===== src/rtl/cpu_pkg.sv =====
// Shared definitions for the 4-bit CPU data-memory controller.
// Holds the command opcode encoding and the controller state enum.
package cpu_pkg;

  localparam logic [1:0] OP_LOAD     = 2'b00;
  localparam logic [1:0] OP_STORE    = 2'b01;
  localparam logic [1:0] OP_FILL     = 2'b10;
  localparam logic [1:0] OP_CHECKSUM = 2'b11;

  typedef enum logic [2:0] {
    IDLE,
    WR,
    RD,
    RD_SAMPLE,
    RESP
  } state_e;

endpackage


===== src/rtl/data_mem_ctrl.sv =====
// Initiator-side controller for data_memory.
// Turns LOAD/STORE/FILL/CHECKSUM commands into we/addr/data_in sequences,
// samples data_out on a two-cycle read, and returns one response per command.
// Ports:
//   clk, rst_n                      clock, async active-low reset
//   cmd_valid/cmd_ready             command handshake
//   cmd_op/cmd_addr/cmd_data/cmd_len command payload
//   rsp_valid/rsp_ready             response handshake
//   rsp_data/rsp_ovf                response payload
//   mem_we/mem_addr/mem_wdata       drive data_memory inputs
//   mem_rdata                       data_memory read data
module data_mem_ctrl #(
  parameter int unsigned AW = 4,
  parameter int unsigned DW = 4
) (
  input  logic          clk,
  input  logic          rst_n,
  input  logic          cmd_valid,
  output logic          cmd_ready,
  input  logic [1:0]    cmd_op,
  input  logic [AW-1:0] cmd_addr,
  input  logic [DW-1:0] cmd_data,
  input  logic [AW-1:0] cmd_len,
  output logic          rsp_valid,
  input  logic          rsp_ready,
  output logic [DW-1:0] rsp_data,
  output logic          rsp_ovf,
  output logic          mem_we,
  output logic [AW-1:0] mem_addr,
  output logic [DW-1:0] mem_wdata,
  input  logic [DW-1:0] mem_rdata
);

  import cpu_pkg::*;

  state_e        state_q, state_d;
  logic [1:0]    op_q, op_d;
  logic [AW-1:0] addr_q, addr_d;
  logic [DW-1:0] data_q, data_d;
  logic [AW-1:0] cnt_q, cnt_d;
  logic [DW-1:0] acc_q, acc_d;
  logic          ovf_q, ovf_d;
  logic [DW-1:0] rsp_data_q, rsp_data_d;
  logic          rsp_ovf_q, rsp_ovf_d;
  logic [DW-1:0] mem_wdata_q, mem_wdata_d;
  logic          cmd_ready_q, rsp_valid_q, mem_we_q;
  logic [DW:0]   sum;

  // Next-state, datapath and response computation.
  always_comb begin
    state_d     = state_q;
    op_d        = op_q;
    addr_d      = addr_q;
    data_d      = data_q;
    cnt_d       = cnt_q;
    acc_d       = acc_q;
    ovf_d       = ovf_q;
    rsp_data_d  = rsp_data_q;
    rsp_ovf_d   = rsp_ovf_q;
    mem_wdata_d = mem_wdata_q;
    // Extra top bit captures the carry-out of the checksum add.
    sum         = {1'b0, acc_q} + {1'b0, mem_rdata};

    case (state_q)
      IDLE: begin
        if (cmd_valid) begin
          op_d   = cmd_op;
          addr_d = cmd_addr;
          data_d = cmd_data;
          cnt_d  = (cmd_op == OP_FILL || cmd_op == OP_CHECKSUM) ? cmd_len : '0;
          acc_d  = '0;
          ovf_d  = 1'b0;
          state_d = (cmd_op == OP_STORE || cmd_op == OP_FILL) ? WR : RD;
        end
      end
      WR: begin
        if (cnt_q == '0) begin
          state_d    = RESP;
          rsp_data_d = data_q;
          rsp_ovf_d  = 1'b0;
        end else begin
          addr_d = addr_q + AW'(1);
          cnt_d  = cnt_q - AW'(1);
        end
      end
      RD: begin
        state_d = RD_SAMPLE;
      end
      RD_SAMPLE: begin
        if (op_q == OP_CHECKSUM) begin
          acc_d = sum[DW-1:0];
          ovf_d = ovf_q | sum[DW];
        end
        if (cnt_q == '0) begin
          state_d = RESP;
          if (op_q == OP_CHECKSUM) begin
            rsp_data_d = sum[DW-1:0];
            rsp_ovf_d  = ovf_q | sum[DW];
          end else begin
            rsp_data_d = mem_rdata;
            rsp_ovf_d  = 1'b0;
          end
        end else begin
          addr_d  = addr_q + AW'(1);
          cnt_d   = cnt_q - AW'(1);
          state_d = RD;
        end
      end
      RESP: begin
        if (rsp_ready) state_d = IDLE;
      end
      default: state_d = IDLE;
    endcase

    // Write data only moves when a write cycle is coming; otherwise it holds.
    if (state_d == WR) mem_wdata_d = data_d;
  end

  // State and datapath registers; flag outputs are pre-decoded from state_d.
  always_ff @(posedge clk or negedge rst_n) begin
    if (!rst_n) begin
      state_q     <= IDLE;
      op_q        <= OP_LOAD;
      addr_q      <= '0;
      data_q      <= '0;
      cnt_q       <= '0;
      acc_q       <= '0;
      ovf_q       <= 1'b0;
      rsp_data_q  <= '0;
      rsp_ovf_q   <= 1'b0;
      mem_wdata_q <= '0;
      cmd_ready_q <= 1'b1;
      rsp_valid_q <= 1'b0;
      mem_we_q    <= 1'b0;
    end else begin
      state_q     <= state_d;
      op_q        <= op_d;
      addr_q      <= addr_d;
      data_q      <= data_d;
      cnt_q       <= cnt_d;
      acc_q       <= acc_d;
      ovf_q       <= ovf_d;
      rsp_data_q  <= rsp_data_d;
      rsp_ovf_q   <= rsp_ovf_d;
      mem_wdata_q <= mem_wdata_d;
      cmd_ready_q <= (state_d == IDLE);
      rsp_valid_q <= (state_d == RESP);
      mem_we_q    <= (state_d == WR);
    end
  end

  assign cmd_ready = cmd_ready_q;
  assign rsp_valid = rsp_valid_q;
  assign rsp_data  = rsp_data_q;
  assign rsp_ovf   = rsp_ovf_q;
  assign mem_we    = mem_we_q;
  assign mem_addr  = addr_q;
  assign mem_wdata = mem_wdata_q;

endmodule


===== config.mk =====
export PLATFORM = asap7
export DESIGN_NAME = data_mem_ctrl
export DESIGN_NICKNAME = d
export VERILOG_FILES = /design/src/rtl/cpu_pkg.sv /design/src/rtl/data_mem_ctrl.sv
export SDC_FILE = /design/constraint.sdc
export NUM_CORES = 1
export LEC_CHECK = 0
export CAP_MARGIN = 10
export CORE_AREA = 1 1 9.2 9.4
export CORNER = TC
export CTS_BUF_LIST = BUFx2_ASAP7_75t_R
export DETAILED_ROUTE_END_ITERATION = 16
export DIE_AREA = 0 0 10.2 10.4
export DONT_BUFFER_PORTS = 1
export SLEW_MARGIN = 30
export SYNTH_ARGS = -nofsm -noshare
export SYNTH_HDL_FRONTEND = slang
export SYNTH_SLANG_ARGS = --single-unit

===== constraint.sdc =====
# times in ps, capacitances in fF
create_clock -name clk -period 300 [get_ports clk]
set_input_delay 45 -clock clk [delete_from_list [all_inputs] [get_ports clk]]
set_output_delay 45 -clock clk [all_outputs]
set_load 1 [all_outputs]

### After elaboration in Yosys (flattened, before gate mapping)

Index checks and enable logic that the tools add are counted.

| word-level totals | value |
|---|---|
| input bits | 22 |
| output and inout bits | 16 |
| word-level logic and storage cells | 74 |
| register bits after elaboration | 34 |

| operators by class | value |
|---|---|
| add/sub/neg operators | 3 |
| bitwise gates (word level) | 1 |
| muxes and demuxes | 29 |
| reduce and logical (&&, ||, !) cells | 13 |
| eq/ne operators | 15 |

Operator list:

| operator | count |
|---|---|
| two-way mux 4 bit | 12 |
| case mux 4 bit (2 select lines) | 4 |
| case mux 3 bit (5 select lines) | 1 |
| two-way mux 3 bit | 4 |
| != test 2 bit (second input constant) | 5 |
| AND reduction 3 bit | 3 |
| equality test 2 bit (second input constant) | 3 |
| equality test 3 x 1 -> 1 bit (second input constant) | 2 |
| equality test 3 x 2 -> 1 bit (second input constant) | 2 |
| equality test 3 bit (second input constant) | 2 |
| zero test 3 bit | 2 |
| nonzero test 2 bit | 3 |
| adder 4 x 4 -> 5 bit | 1 |
| two-way mux 1 bit | 5 |
| adder 4 x 1 -> 4 bit (second input constant) | 1 |
| zero test 4 bit | 1 |
| case mux 1 bit (2 select lines) | 2 |
| subtractor 4 x 1 -> 4 bit (second input constant) | 1 |
| equality test 2 x 1 -> 1 bit (second input constant) | 1 |
| logical OR 1 bit | 2 |
| two-way mux 2 bit | 1 |
| AND reduction 2 bit | 1 |
| OR reduction 2 bit | 1 |
| bitwise OR 1 bit | 1 |

### Longest topological paths before layout

Gate-level depths: netlist (run 1).

| depth | value |
|---|---|
| depth in word-level cells | 6 |
| mapped depth | 8 |
| mapped depth without buffers | 8 |

### Worst setup path after synthesis (run 1)

No wires, ideal clock.

| timing path | value |
|---|---|
| path kind | register to register |
| start point | reg acc_q[0] |
| end point | reg rsp_data_q[2] (netlist: rsp_data[2]) |
| data arrival time | 267.3 ps |
| library setup time | 8.6 ps |
| data required time | 291.4 ps |
| setup slack | 24.1 ps |
| path buffers | 0 |
| period minus slack after synthesis | 275.9 ps |
| cell stages (with the launch flop) | 9 |
| path through | DFFASRHQNx1 > INVx1 > NAND2x1 > FAx1 > XNOR2x2 > NAND2x1 > XNOR2x2 > OA211x2 > AO21x1 |

| on the way | value |
|---|---|
| cells in the longest elaborated chain, start to end | 4 |

Ends and longest elaborated chain:

| item | line | RTL |
|---|---|---|
| start: declaration | data_mem_ctrl.sv:41 | `logic [DW-1:0] acc_q, acc_d;` |
| start signal: assignment | data_mem_ctrl.sv:127 | `acc_q <= '0;` |
| start signal: assignment | data_mem_ctrl.sv:141 | `acc_q <= acc_d;` |
| adder 4 x 4 -> 5 bit | data_mem_ctrl.sv:62 | `sum = {1'b0, acc_q} + {1'b0, mem_rdata};` |
| two-way mux 4 bit | data_mem_ctrl.sv:96 | `if (op_q == OP_CHECKSUM) begin` |
| two-way mux 4 bit | data_mem_ctrl.sv:94 | `if (cnt_q == '0) begin` |
| case mux 4 bit (2 select lines) | data_mem_ctrl.sv:64 | `case (state_q)` |
| end signal: assignment | data_mem_ctrl.sv:143 | `rsp_data_q <= rsp_data_d;` |
| end: declaration | data_mem_ctrl.sv:43 | `logic [DW-1:0] rsp_data_q, rsp_data_d;` |

No other way between the ends. The select of a mux whose other input is x is not followed.
A chain may end at the register's enable or synchronous reset.

### Final worst setup path (run 1)

Ends and elaborated chain as after synthesis.

==> results of run 1 <==
==> registers in the layout, summed over array words and instances (netlist names) <==
name       count
state_q        2
cnt_q          4
mem_we         1
cmd_ready      1
acc_q          4
ovf_q          1
rsp_ovf        1
op_q           2
mem_addr       4
data_q         4
mem_wdata      4
rsp_data       4
rsp_valid      1
==> placed cells by master, fill, tap and decap left out, types with 3 or more instances in the layout <==
| cell type | instances |
|---|---|
| AO32x1_ASAP7_75t_R | 5 |
| NOR2x1_ASAP7_75t_R | 10 |
| AND3x1_ASAP7_75t_R | 10 |
| OAI21x1_ASAP7_75t_R | 3 |
| AO21x2_ASAP7_75t_R | 4 |
| BUFx2_ASAP7_75t_R | 13 |
| BUFx3_ASAP7_75t_R | 7 |
| OR2x2_ASAP7_75t_R | 4 |
| OA21x2_ASAP7_75t_R | 9 |
| OA211x2_ASAP7_75t_R | 7 |
| OR3x1_ASAP7_75t_R | 7 |
| AND2x2_ASAP7_75t_R | 6 |
| DFFASRHQNx1_ASAP7_75t_R | 33 |
| AO21x1_ASAP7_75t_R | 25 |
| AO22x1_ASAP7_75t_R | 3 |
| TIEHIx1_ASAP7_75t_R | 33 |
| XNOR2x2_ASAP7_75t_R | 5 |
| INVx1_ASAP7_75t_R | 32 |
| AOI21x1_ASAP7_75t_R | 5 |
| NAND2x1_ASAP7_75t_R | 10 |
==> power groups by stage <==
stage,Clock [mW],Combinational (mW),Sequential [mW]
floorplan,0,0.368,0.260
global placement,0,0.390,0.264
detailed placement,0,0.392,0.264
CTS,0.0648,0.397,0.260
global route,0.0685,0.422,0.264
finish,0.0628,0.397,0.260
==> cell families after synthesis <==
family	after synthesis	share of synthesized area (%)
flops	33	44.3
simple gates	54	18.1
xor+xnor	6	3.41
buf+inv	42	8.53
other cells	1	0.155
fa+ha+maj	2	1.19
compound gates	65	24.3
==> final cells by class <==
class | instances | share of cell area, %
Sequential cell | 33 | 39.0
Tap cell | 60 | 5.45
Clock buffer | 6 | 1.36
Clock inverter | 1 | 0.182
Inverter | 34 | 4.77
Multi-Input combinational cell | 127 | 41.3
Tie cell | 33 | 4.50
Timing Repair Buffer | 14 | 3.50
==> metal layers <==
metal	vias up	share of wire, %	GRT usage [%]
M1	733	-	-
M2	1054	38	14.3
M3	99	47	12.6
M4	36	8.0	2.56
M5	0	7.1	3.25
M6	0	0	0
M7	-	0	0
==> critical path, cell delays in order (launching register included) <==
cell and delay (ps):
DFFASRHQNx1_ASAP7_75t_R 67, INVx1_ASAP7_75t_R 21, NAND2x1_ASAP7_75t_R 15, FAx1_ASAP7_75t_R 35, XNOR2x2_ASAP7_75t_R 44, NAND2x1_ASAP7_75t_R 12, XNOR2x2_ASAP7_75t_R 37, OA211x2_ASAP7_75t_R 30
AO21x1_ASAP7_75t_R 22
==> repair_timing <==
| item | CTS | global route |
|---|---|---|
| endpoints found under the setup margin | 0 | 1 |
| setup buffers | 0 | 1 |
| hold endpoints to repair | 39 | 0 |
| hold buffers | 7 | 0 |
==> worst paths after layout <==
path,from,endpoint,cells past startpoint
max,acc_q[0],rsp_data[2],8
min,cmd_valid,cnt_q[3],2
max reg2reg,acc_q[0],rsp_data[2],8
min reg2reg,cnt_q[3],cnt_q[3],1
max in group asynchronous,rst_n,cmd_ready,1
min in group asynchronous,rst_n,acc_q[2],1
==> load_flow_metrics.sql, run 1 <==
INSERT INTO impl_metrics (metric_group, metric, value, unit) VALUES
('status', 'status', 'complete, no violations', ''),
('worst_hold_path', 'hold_path.class', 'in2reg', ''),
('power', 'p_total', '720', 'µW'),
('die', 'chipHeight', '10.4', 'µm'),
('worst_setup_path', 'cp.required', '347', 'ps'),
('clock_tree', 'cts_inserted_buffers', '5', ''),
('clock_tree', 'postCtsResizedCells', '0', ''),
('timing', 'clock.fmax', '3470', 'MHz'),
('power', 'cell_internal_pwr', '425', 'µW'),
('timing', 'timing_worst_slew_pin_value', '149', 'ps'),
('clock_tree', 'tritoncts_clock_tree', 'built', ''),
('grt', 'globalRouteTotalUtil', '6.62', '%'),
('drt', 'drt-m2-wl', '205', 'µm'),
('drt', 'wl_per_cell', '1.75', 'µm'),
('grt', 'overflow_left_after_global_routing', '0', ''),
('die', 'initial_core_util', '42.7', '%'),
('drt', 'wirelength', '539', 'µm'),
('drt', 'detailroute.via_count', '1922', ''),
('synthesis', 'synth_area', '28.2', 'µm²'),
('drt', 'first_pass_iters', '3', ''),
('timing', 'worst_slack', '12.0', 'ps'),
('timing', 'report.final.slew_viol_count', '0', ''),
('power', 'combPwrFrac', '55.2', '%'),
('final_layout', 'post_route_core_utilization', '48.6', '%'),
('timing', 'setup_viol', '0', ''),
('die', 'total_die_area', '106', 'µm²'),
('synthesis', 'synth-seq-area-share', '44.3', '%'),
('power', 'clock_network_fraction_of_design_power', '8.7', '%'),
('synthesis', 'yosys.cell_types.count', '33', ''),
('worst_setup_path', 'critical_path_arrival', '335', 'ps'),
('placed_design', 'placed_cell_area', '31.0', 'µm²'),
('worst_setup_path', 'cp-start-kind', 'flop', ''),
('synthesis', 'avgSynthCellArea', '0.139', 'µm²'),
('placed_design', 'hpwlAfterDp', '412', 'µm'),
('timing', 'finalClockSkew', '4.16', 'ps'),
('job', 'max_cap_violations', '0', ''),
('clock_tree', 'clkSlewWorstSetupHoldPaths', '30', 'ps'),
('worst_setup_path', 'highest_fanout_seen_on_the_critical_path', '3', ''),
('power', 'powerDensity', '22400', 'nW/µm²'),
('final_layout', 'post_route_cells_drive_above_1_share', '26.2', '%'),
('clock_tree', 'clkSinkCount', '33', ''),
('final_layout', 'nNetsFinal', '271', ''),
('worst_setup_path', 'worst_case_register_to_register_setup_slack', '12', 'ps'),
('worst_setup_path', 'worstSetupPathType', 'reg2reg', ''),
('die', 'core_area', '66.0', 'µm²'),
('synthesis', 'synth-main-ff-cell', 'DFFASRHQNx1_ASAP7_75t_R', ''),
('clock_tree', 'cts_root_buf', 'BUFx2_ASAP7_75t_R', ''),
('placed_design', 'post-place-ws', '12.3', 'ps'),
('power', 'total_leakage_power', '20.0', 'nW'),
('timing', 'hold_viol_final', '0', ''),
('clock_tree', 'cts.path.max_buffers', '2', ''),
('clock_tree', 'clock_latency', '51', 'ps'),
('power', 'power.share.sequential', '36.1', '%'),
('drt', 'routed-wl-m3', '251', 'µm'),
('die', 'die_w', '10.2', 'µm'),
('die', 'placementRows', '30', ''),
('synthesis', 'synth.most_common_cell', 'DFFASRHQNx1_ASAP7_75t_R', ''),
('timing', 'grt_setup_unrepaired', 'no', ''),
('placed_design', 'buffer_ports.inserted', '0', ''),
('final_layout', 'layoutNonFillerInstCount', '308', ''),
('timing', 'hold_ws', '4.23', 'ps'),
('drt', 'm4WireLength', '43', 'µm'),
('synthesis', 'synth_warnings', '1', ''),
('die', 'ioPinCount', '38', ''),
('synthesis', 'postSynth.asyncResetShare', '100', '%'),
('grt', 'via_count_of_the_first_global_routing_pass', '1831', ''),
('placed_design', 'place.gp.congestion', '0.526', ''),
('power', 'sw_frac_of_total', '40.9', '%'),
('final_layout', 'diodes', '0', ''),
('final_layout', 'layout.area.seq', '12.5', 'µm²'),
('drt', 'drt.antenna.violating_nets', '0', '');
Note: power is estimated with default switching activity, not from simulation.
==> run 2, diff against run 1 <==
- CORE_AREA: 1 1 9.2 9.4 -> 1 1 8.7 8.9
- CTS_CLUSTER_SIZE: unset -> 30
- DIE_AREA: 0 0 10.2 10.4 -> 0 0 9.7 9.9
- PLACE_DENSITY: unset -> 0.66
==> load_flow_metrics.sql, run 2 (synthesis results as in run 1) <==
INSERT INTO impl_metrics (metric_group, metric, value, unit) VALUES
('timing', 'timing.final.crit_share', '95.6', '%'),
('job', 'max_cap_violations', '0', ''),
('grt', 'via_count_of_the_first_global_routing_pass', '1825', ''),
('clock_tree', 'cts_inserted_buffers', '5', ''),
('timing', 'grt_setup_unrepaired', 'no', ''),
('grt', 'use_m2', '13.9', '%'),
('power', 'cell_internal_pwr', '425', 'µW'),
('placed_design', 'place.gp.congestion', '0.527', ''),
('power', 'powerDensity', '22400', 'nW/µm²'),
('power', 'clock_network_fraction_of_design_power', '9.2', '%'),
('worst_setup_path', 'highest_fanout_seen_on_the_critical_path', '3', ''),
('timing', 'final.setup.tns', '0', 'ps'),
('drt', 'first_pass_iters', '2', ''),
('clock_tree', 'level_count_of_the_clock_h_tree', '2', ''),
('power', 'total_switching_power', '295', 'µW'),
('worst_setup_path', 'crit_path_max_incr_delay', '70', 'ps'),
('final_layout', 'area_growth_syn_to_layout', '13.9', '%'),
('final_layout', 'nNetsFinal', '272', ''),
('status', 'status', 'complete, no violations', ''),
('clock_tree', 'clock_latency', '52', 'ps'),
('power', 'p_total', '719', 'µW'),
('final_layout', 'post_route_cells_drive_above_1_share', '26.8', '%'),
('placed_design', 'hpwlAfterDp', '382', 'µm'),
('timing', 'hold_viol_final', '0', ''),
('grt', 'grt_use_m4', '3.06', '%'),
('worst_setup_path', 'cp-start-kind', 'flop', ''),
('worst_setup_path', 'slowest_stage', 'DFFASRHQNx1_ASAP7_75t_R', ''),
('timing', 'clock.fmax', '3490', 'MHz'),
('worst_setup_path', 'worstSetupPathType', 'reg2reg', ''),
('drt', 'drc', '0', ''),
('die', 'ioPinCount', '38', ''),
('drt', 'first_iter_violations', '15', ''),
('die', 'chipHeight', '9.90', 'µm'),
('drt', 'detailroute.via_count', '1927', ''),
('worst_setup_path', 'cp.required', '350', 'ps'),
('timing', 'finalClockSkew', '4.85', 'ps'),
('worst_hold_path', 'hold_path.class', 'in2reg', ''),
('power', 'combPwrFrac', '54.8', '%'),
('worst_setup_path', 'critical_path_arrival', '336', 'ps'),
('power', 'total_leakage_power', '20.0', 'nW'),
('clock_tree', 'clkSinkCount', '33', ''),
('die', 'die_w', '9.70', 'µm'),
('drt', 'wl_per_cell', '1.62', 'µm'),
('clock_tree', 'postCtsResizedCells', '0', ''),
('final_layout', 'layout.cells.most_common_list', '33 x DFFASRHQNx1_ASAP7_75t_R, 33 x TIEHIx1_ASAP7_75t_R, 32 x INVx1_ASAP7_75t_R, 25 x AO21x1_ASAP7_75t_R, 15 x BUFx2_ASAP7_75t_R', ''),
('power', 'sw_frac_of_total', '40.9', '%'),
('timing', 'setup_viol', '0', ''),
('die', 'initial_core_util', '48.7', '%'),
('clock_tree', 'clkSlewWorstSetupHoldPaths', '32', 'ps'),
('clock_tree', 'cts_setup_buffers', '0', ''),
('final_layout', 'diodes', '0', ''),
('drt', 'wirelength', '497', 'µm'),
('clock_tree', 'tritoncts_clock_tree', 'built', ''),
('timing', 'timing_worst_slew_pin_value', '141', 'ps'),
('power', 'power.share.sequential', '35.9', '%'),
('die', 'placementRows', '28', ''),
('drt', 'drt.antenna.violating_nets', '0', ''),
('clock_tree', 'cts.hold.buffers_added', '7', ''),
('die', 'core_area', '58.0', 'µm²'),
('die', 'total_die_area', '96.0', 'µm²'),
('worst_setup_path', 'cp-end-kind', 'flop', ''),
('worst_setup_path', 'crit_chain', 'INVx1 > NAND2x1 > FAx1 > XNOR2x2 > NAND2x1 > XNOR2x2 > OA211x2 > AO21x1', ''),
('grt', 'globalRouteTotalUtil', '6.73', '%'),
('timing', 'finalCriticalPeriod', '287', 'ps'),
('placed_design', 'buffer_ports.inserted', '0', ''),
('power', 'irDropWorstVdd', '3.74', 'mV'),
('grt', 'grt_most_used_layer', 'M2', ''),
('drt', 'viasPerCell', '6.30', ''),
('clock_tree', 'cts_root_buf', 'BUFx2_ASAP7_75t_R', ''),
('grt', 'grt_max_degree', '34', ''),
('timing', 'report.final.slew_viol_count', '0', ''),
('grt', 'overflow_left_after_global_routing', '0', ''),
('grt', 'grt_pass1_wl', '824', 'µm'),
('final_layout', 'final.fill_count', '330', ''),
('timing', 'maxSlewHeadroom', '56.1', '%'),
('grt', 'm3_usage', '13.3', '%'),
('clock_tree', 'cts.path.max_buffers', '2', '');
## run 2: cell count changes in the layout (fill, tap and decap cells not counted)
cell	delta
BUFx2_ASAP7_75t_R	+2
BUFx3_ASAP7_75t_R	-1
INVx3_ASAP7_75t_R	+1
## run 2: critical path, delay by kind of cell (launching register included)
family	cells	cell delay, ps
xor+xnor	2	81
flops	1	70
compound gates	2	53
fa+ha+maj	1	33
simple gates	2	27
buf+inv	1	22
## run 2: area by class of cell
type	instances	area (µm²)	area share, %
well taps	56	1.63	5.08
clock buffers	6	0.437	1.36
inverters	34	1.53	4.77
clock inverters	2	0.131	0.409
flip-flops and latches	33	12.5	38.9
multi-input cells	127	13.3	41.3
repair buffers	15	1.18	3.68
tie cells	33	1.44	4.49
## run 2: power groups by stage
stage	clock (mW)	sequential [mW]	combinational, mW
CTS	0.0685	0.258	0.396
global placement	0	0.263	0.389
detailed placement	0	0.262	0.391
floorplan	0	0.260	0.368
global route	0.0722	0.263	0.416
finish	0.0664	0.258	0.395
## run 2: final timing paths
kind	startpoint	to	slack, ps	cells past startpoint
hold / removal	cmd_addr[1]	mem_addr[1]	10	2
setup reg to reg	acc_q[0]	rsp_data[2]	13	8
max in group asynchronous	rst_n	cmd_ready	218	1
setup / recovery	acc_q[0]	rsp_data[2]	13	8
min in group asynchronous	rst_n	acc_q[0]	12	1
hold reg to reg	cnt_q[3]	cnt_q[3]	55	1
## run 2: through the flow
stage          utilization [%]  setup slack [ps]  instance area (µm²)  hold WS, ps  instances
6_report                  55.4              13.3                 32.1         9.66        306
5_1_grt                   55.4              5.38                 32.1         4.64        306
4_1_cts                   55.2              12.0                 32.0        0.462        304
3_5_place_dp              53.3              16.7                 30.9         24.7        289
3_3_place_gp              53.3              18.9                 30.9         24.1        289
2_1_floorplan                -              24.1                 29.6         18.3        235
## run 2: metal layers
layer	wire (µm)	share of wire, %
M6	0	0
M5	29	5.8
M2	183	37
M4	51	10
M7	0	0
M3	233	47
==> run 3, diff against run 2 <==
- SETUP_SLACK_MARGIN: unset -> 50.0
==> load_flow_metrics.sql, run 3 (synthesis results as in run 1) <==
INSERT INTO impl_metrics (metric_group, metric, value, unit) VALUES
('grt', 'grt_max_degree', '34', ''),
('worst_setup_path', 'highest_fanout_seen_on_the_critical_path', '3', ''),
('die', 'chipHeight', '9.90', 'µm'),
('clock_tree', 'clkSlewWorstSetupHoldPaths', '33', 'ps'),
('placed_design', 'hpwlAfterDp', '374', 'µm'),
('clock_tree', 'tritoncts_clock_tree', 'built', ''),
('final_layout', 'nNetsFinal', '286', ''),
('status', 'status', 'complete, no violations', ''),
('timing', 'maxSlewHeadroom', '54.9', '%'),
('drt', 'wirelength', '522', 'µm'),
('clock_tree', 'clkSinkCount', '33', ''),
('timing', 'setup_viol', '0', ''),
('drt', 'detailroute.via_count', '1957', ''),
('worst_hold_path', 'hold_start', 'cmd_valid', ''),
('clock_tree', 'cts.path.max_buffers', '2', ''),
('clock_tree', 'cts_inserted_buffers', '5', ''),
('power', 'irDropWorstVdd', '4.59', 'mV'),
('worst_setup_path', 'critical_path_arrival', '324', 'ps'),
('placed_design', 'post-place-ws', '16.5', 'ps'),
('grt', 'overflow_left_after_global_routing', '0', ''),
('worst_setup_path', 'worst-path-buf-inv', '1', ''),
('placed_design', 'place_inst', '290', ''),
('drt', 'drc', '0', ''),
('timing', 'timing_worst_slew_pin_value', '144', 'ps'),
('final_layout', 'area_growth_syn_to_layout', '19.1', '%'),
('die', 'core_area', '58.0', 'µm²'),
('worst_setup_path', 'worstSetupPathType', 'reg2reg', ''),
('die', 'ioPinCount', '38', ''),
('power', 'powerDensity', '23200', 'nW/µm²'),
('final_layout', 'layoutNonFillerInstCount', '319', ''),
('drt', 'first_pass_iters', '4', ''),
('placed_design', 'place.gp.congestion', '0.546', ''),
('drt', 'wl_per_cell', '1.64', 'µm'),
('timing', 'grt_setup_unrepaired', 'yes', ''),
('worst_setup_path', 'cp-end-kind', 'flop', ''),
('timing', 'timing.final.crit_share', '90.4', '%'),
('timing', 'report.final.slew_viol_count', '0', ''),
('job', 'max_cap_violations', '0', ''),
('timing', 'final.setup.tns', '0', 'ps'),
('worst_setup_path', 'critical_path.startpoint', 'acc_q[0]', ''),
('timing', 'clock.fmax', '3690', 'MHz'),
('worst_setup_path', 'path_delay_family', 'XOR/XNOR gates', ''),
('timing', 'hold_viol_final', '0', ''),
('worst_setup_path', 'path_common_cell', 'XNOR2x2_ASAP7_75t_R', ''),
('die', 'die_w', '9.70', 'µm'),
('drt', 'viasPerCell', '6.13', ''),
('timing', 'finalCriticalPeriod', '271', 'ps'),
('worst_setup_path', 'cp.required', '353', 'ps'),
('placed_design', 'buffer_ports.inserted', '0', ''),
('worst_setup_path', 'timing.rr.start', 'acc_q[0]', ''),
('grt', 'grt_pass1_wl', '855', 'µm'),
('die', 'initial_core_util', '48.7', '%'),
('die', 'total_die_area', '96.0', 'µm²'),
('die', 'placementRows', '28', ''),
('power', 'total_leakage_power', '22.4', 'nW'),
('worst_setup_path', 'slowest_stage', 'DFFASRHQNx1_ASAP7_75t_R', ''),
('grt', 'via_count_of_the_first_global_routing_pass', '1848', ''),
('final_layout', 'post_route_cells_drive_above_1_share', '32.7', '%'),
('final_layout', 'diodes', '0', ''),
('timing', 'worst_slack', '28.7', 'ps'),
('drt', 'drt.antenna.violating_nets', '0', ''),
('clock_tree', 'clock_latency', '51', 'ps'),
('clock_tree', 'level_count_of_the_clock_h_tree', '2', ''),
('clock_tree', 'cts_root_buf', 'BUFx2_ASAP7_75t_R', ''),
('final_layout', 'layout.cells.most_common_list', '33 x DFFASRHQNx1_ASAP7_75t_R, 33 x TIEHIx1_ASAP7_75t_R, 30 x INVx1_ASAP7_75t_R, 25 x AO21x1_ASAP7_75t_R, 21 x BUFx3_ASAP7_75t_R', ''),
('grt', 'globalRouteTotalUtil', '6.89', '%'),
('power', 'p_total', '779', 'µW'),
('worst_hold_path', 'hold_path.class', 'in2reg', ''),
('worst_setup_path', 'cp-start-kind', 'flop', ''),
('drt', 'first_iter_violations', '24', ''),
('worst_setup_path', 'crit_chain', 'INVx2 > NAND2x2 > FAx1 > XNOR2x2 > NAND2x1 > XNOR2x2 > OA211x2 > AO21x1', ''),
('worst_setup_path', 'crit_path_max_incr_delay', '70', 'ps'),
('timing', 'finalClockSkew', '5.58', 'ps');
[run 3: final timing paths]
check / endpoint / slack [ps] / cells past startpoint
hold / removal: cnt_q[3] / 2 / 2
setup reg to reg: rsp_data[2] / 29 / 8
max in group asynchronous: cmd_ready / 214 / 1
setup / recovery: rsp_data[2] / 29 / 8
hold reg to reg: rsp_data[3] / 56 / 1
min in group asynchronous: data_q[2] / 13 / 1
[run 3: per-stage QoR]
stage	hold slack, ps	util, %	instance area, µm²
6_report	2.44	58.0	33.6
2_1_floorplan	18.3	-	29.7
5_1_grt	0.877	58.0	33.6
3_3_place_gp	23.0	53.5	31.0
4_1_cts	1.26	57.4	33.3
3_5_place_dp	23.5	53.5	31.0
[run 3: layout make-up]
cell class	count	area (µm²)
fillers	315	24.4
inverters	34	1.57
multi-input cells	127	13.5
tie cells	33	1.44
clock inverters	2	0.131
flip-flops and latches	33	12.5
clock buffers	5	0.365
well taps	56	1.63
repair buffers	29	2.49
[run 3: per-layer routing]
| metal | vias up | share of wire (%) | track usage [%] | routed length, µm |
|---|---|---|---|---|
| M5 | 0 | 4.2 | 2.24 | 22 |
| M3 | 115 | 48 | 13.5 | 248 |
| M7 | - | 0 | 0 | 0 |
| M2 | 1050 | 36 | 14.6 | 186 |
| M6 | 0 | 0 | 0 | 0 |
| M4 | 29 | 12 | 3.56 | 63 |
| M1 | 763 | - | - | - |
[run 3: report_power, final]
part	switching, mW	leakage (nW)	internal [mW]
logic	0.223	16.4	0.239
clock network	0.0426	0.469	0.0193
registers	0.0455	5.56	0.210
[run 3: worst reg2reg max path, stage delays in order (launching register included)]
cell and delay [ps]:
DFFASRHQNx1_ASAP7_75t_R 70, INVx2_ASAP7_75t_R 19, NAND2x2_ASAP7_75t_R 12, FAx1_ASAP7_75t_R 28, XNOR2x2_ASAP7_75t_R 43, NAND2x1_ASAP7_75t_R 12
XNOR2x2_ASAP7_75t_R 37, OA211x2_ASAP7_75t_R 30, AO21x1_ASAP7_75t_R 22
[run 3: timing repair]
item | in CTS | in global routing
gates resized for setup | 5 | 2
setup buffers | 12 | 3
endpoints found under the hold margin | 39 | 0
pin swaps | 13 | 6
endpoints found under the setup margin | 13 | 13
hold buffers | 7 | 0
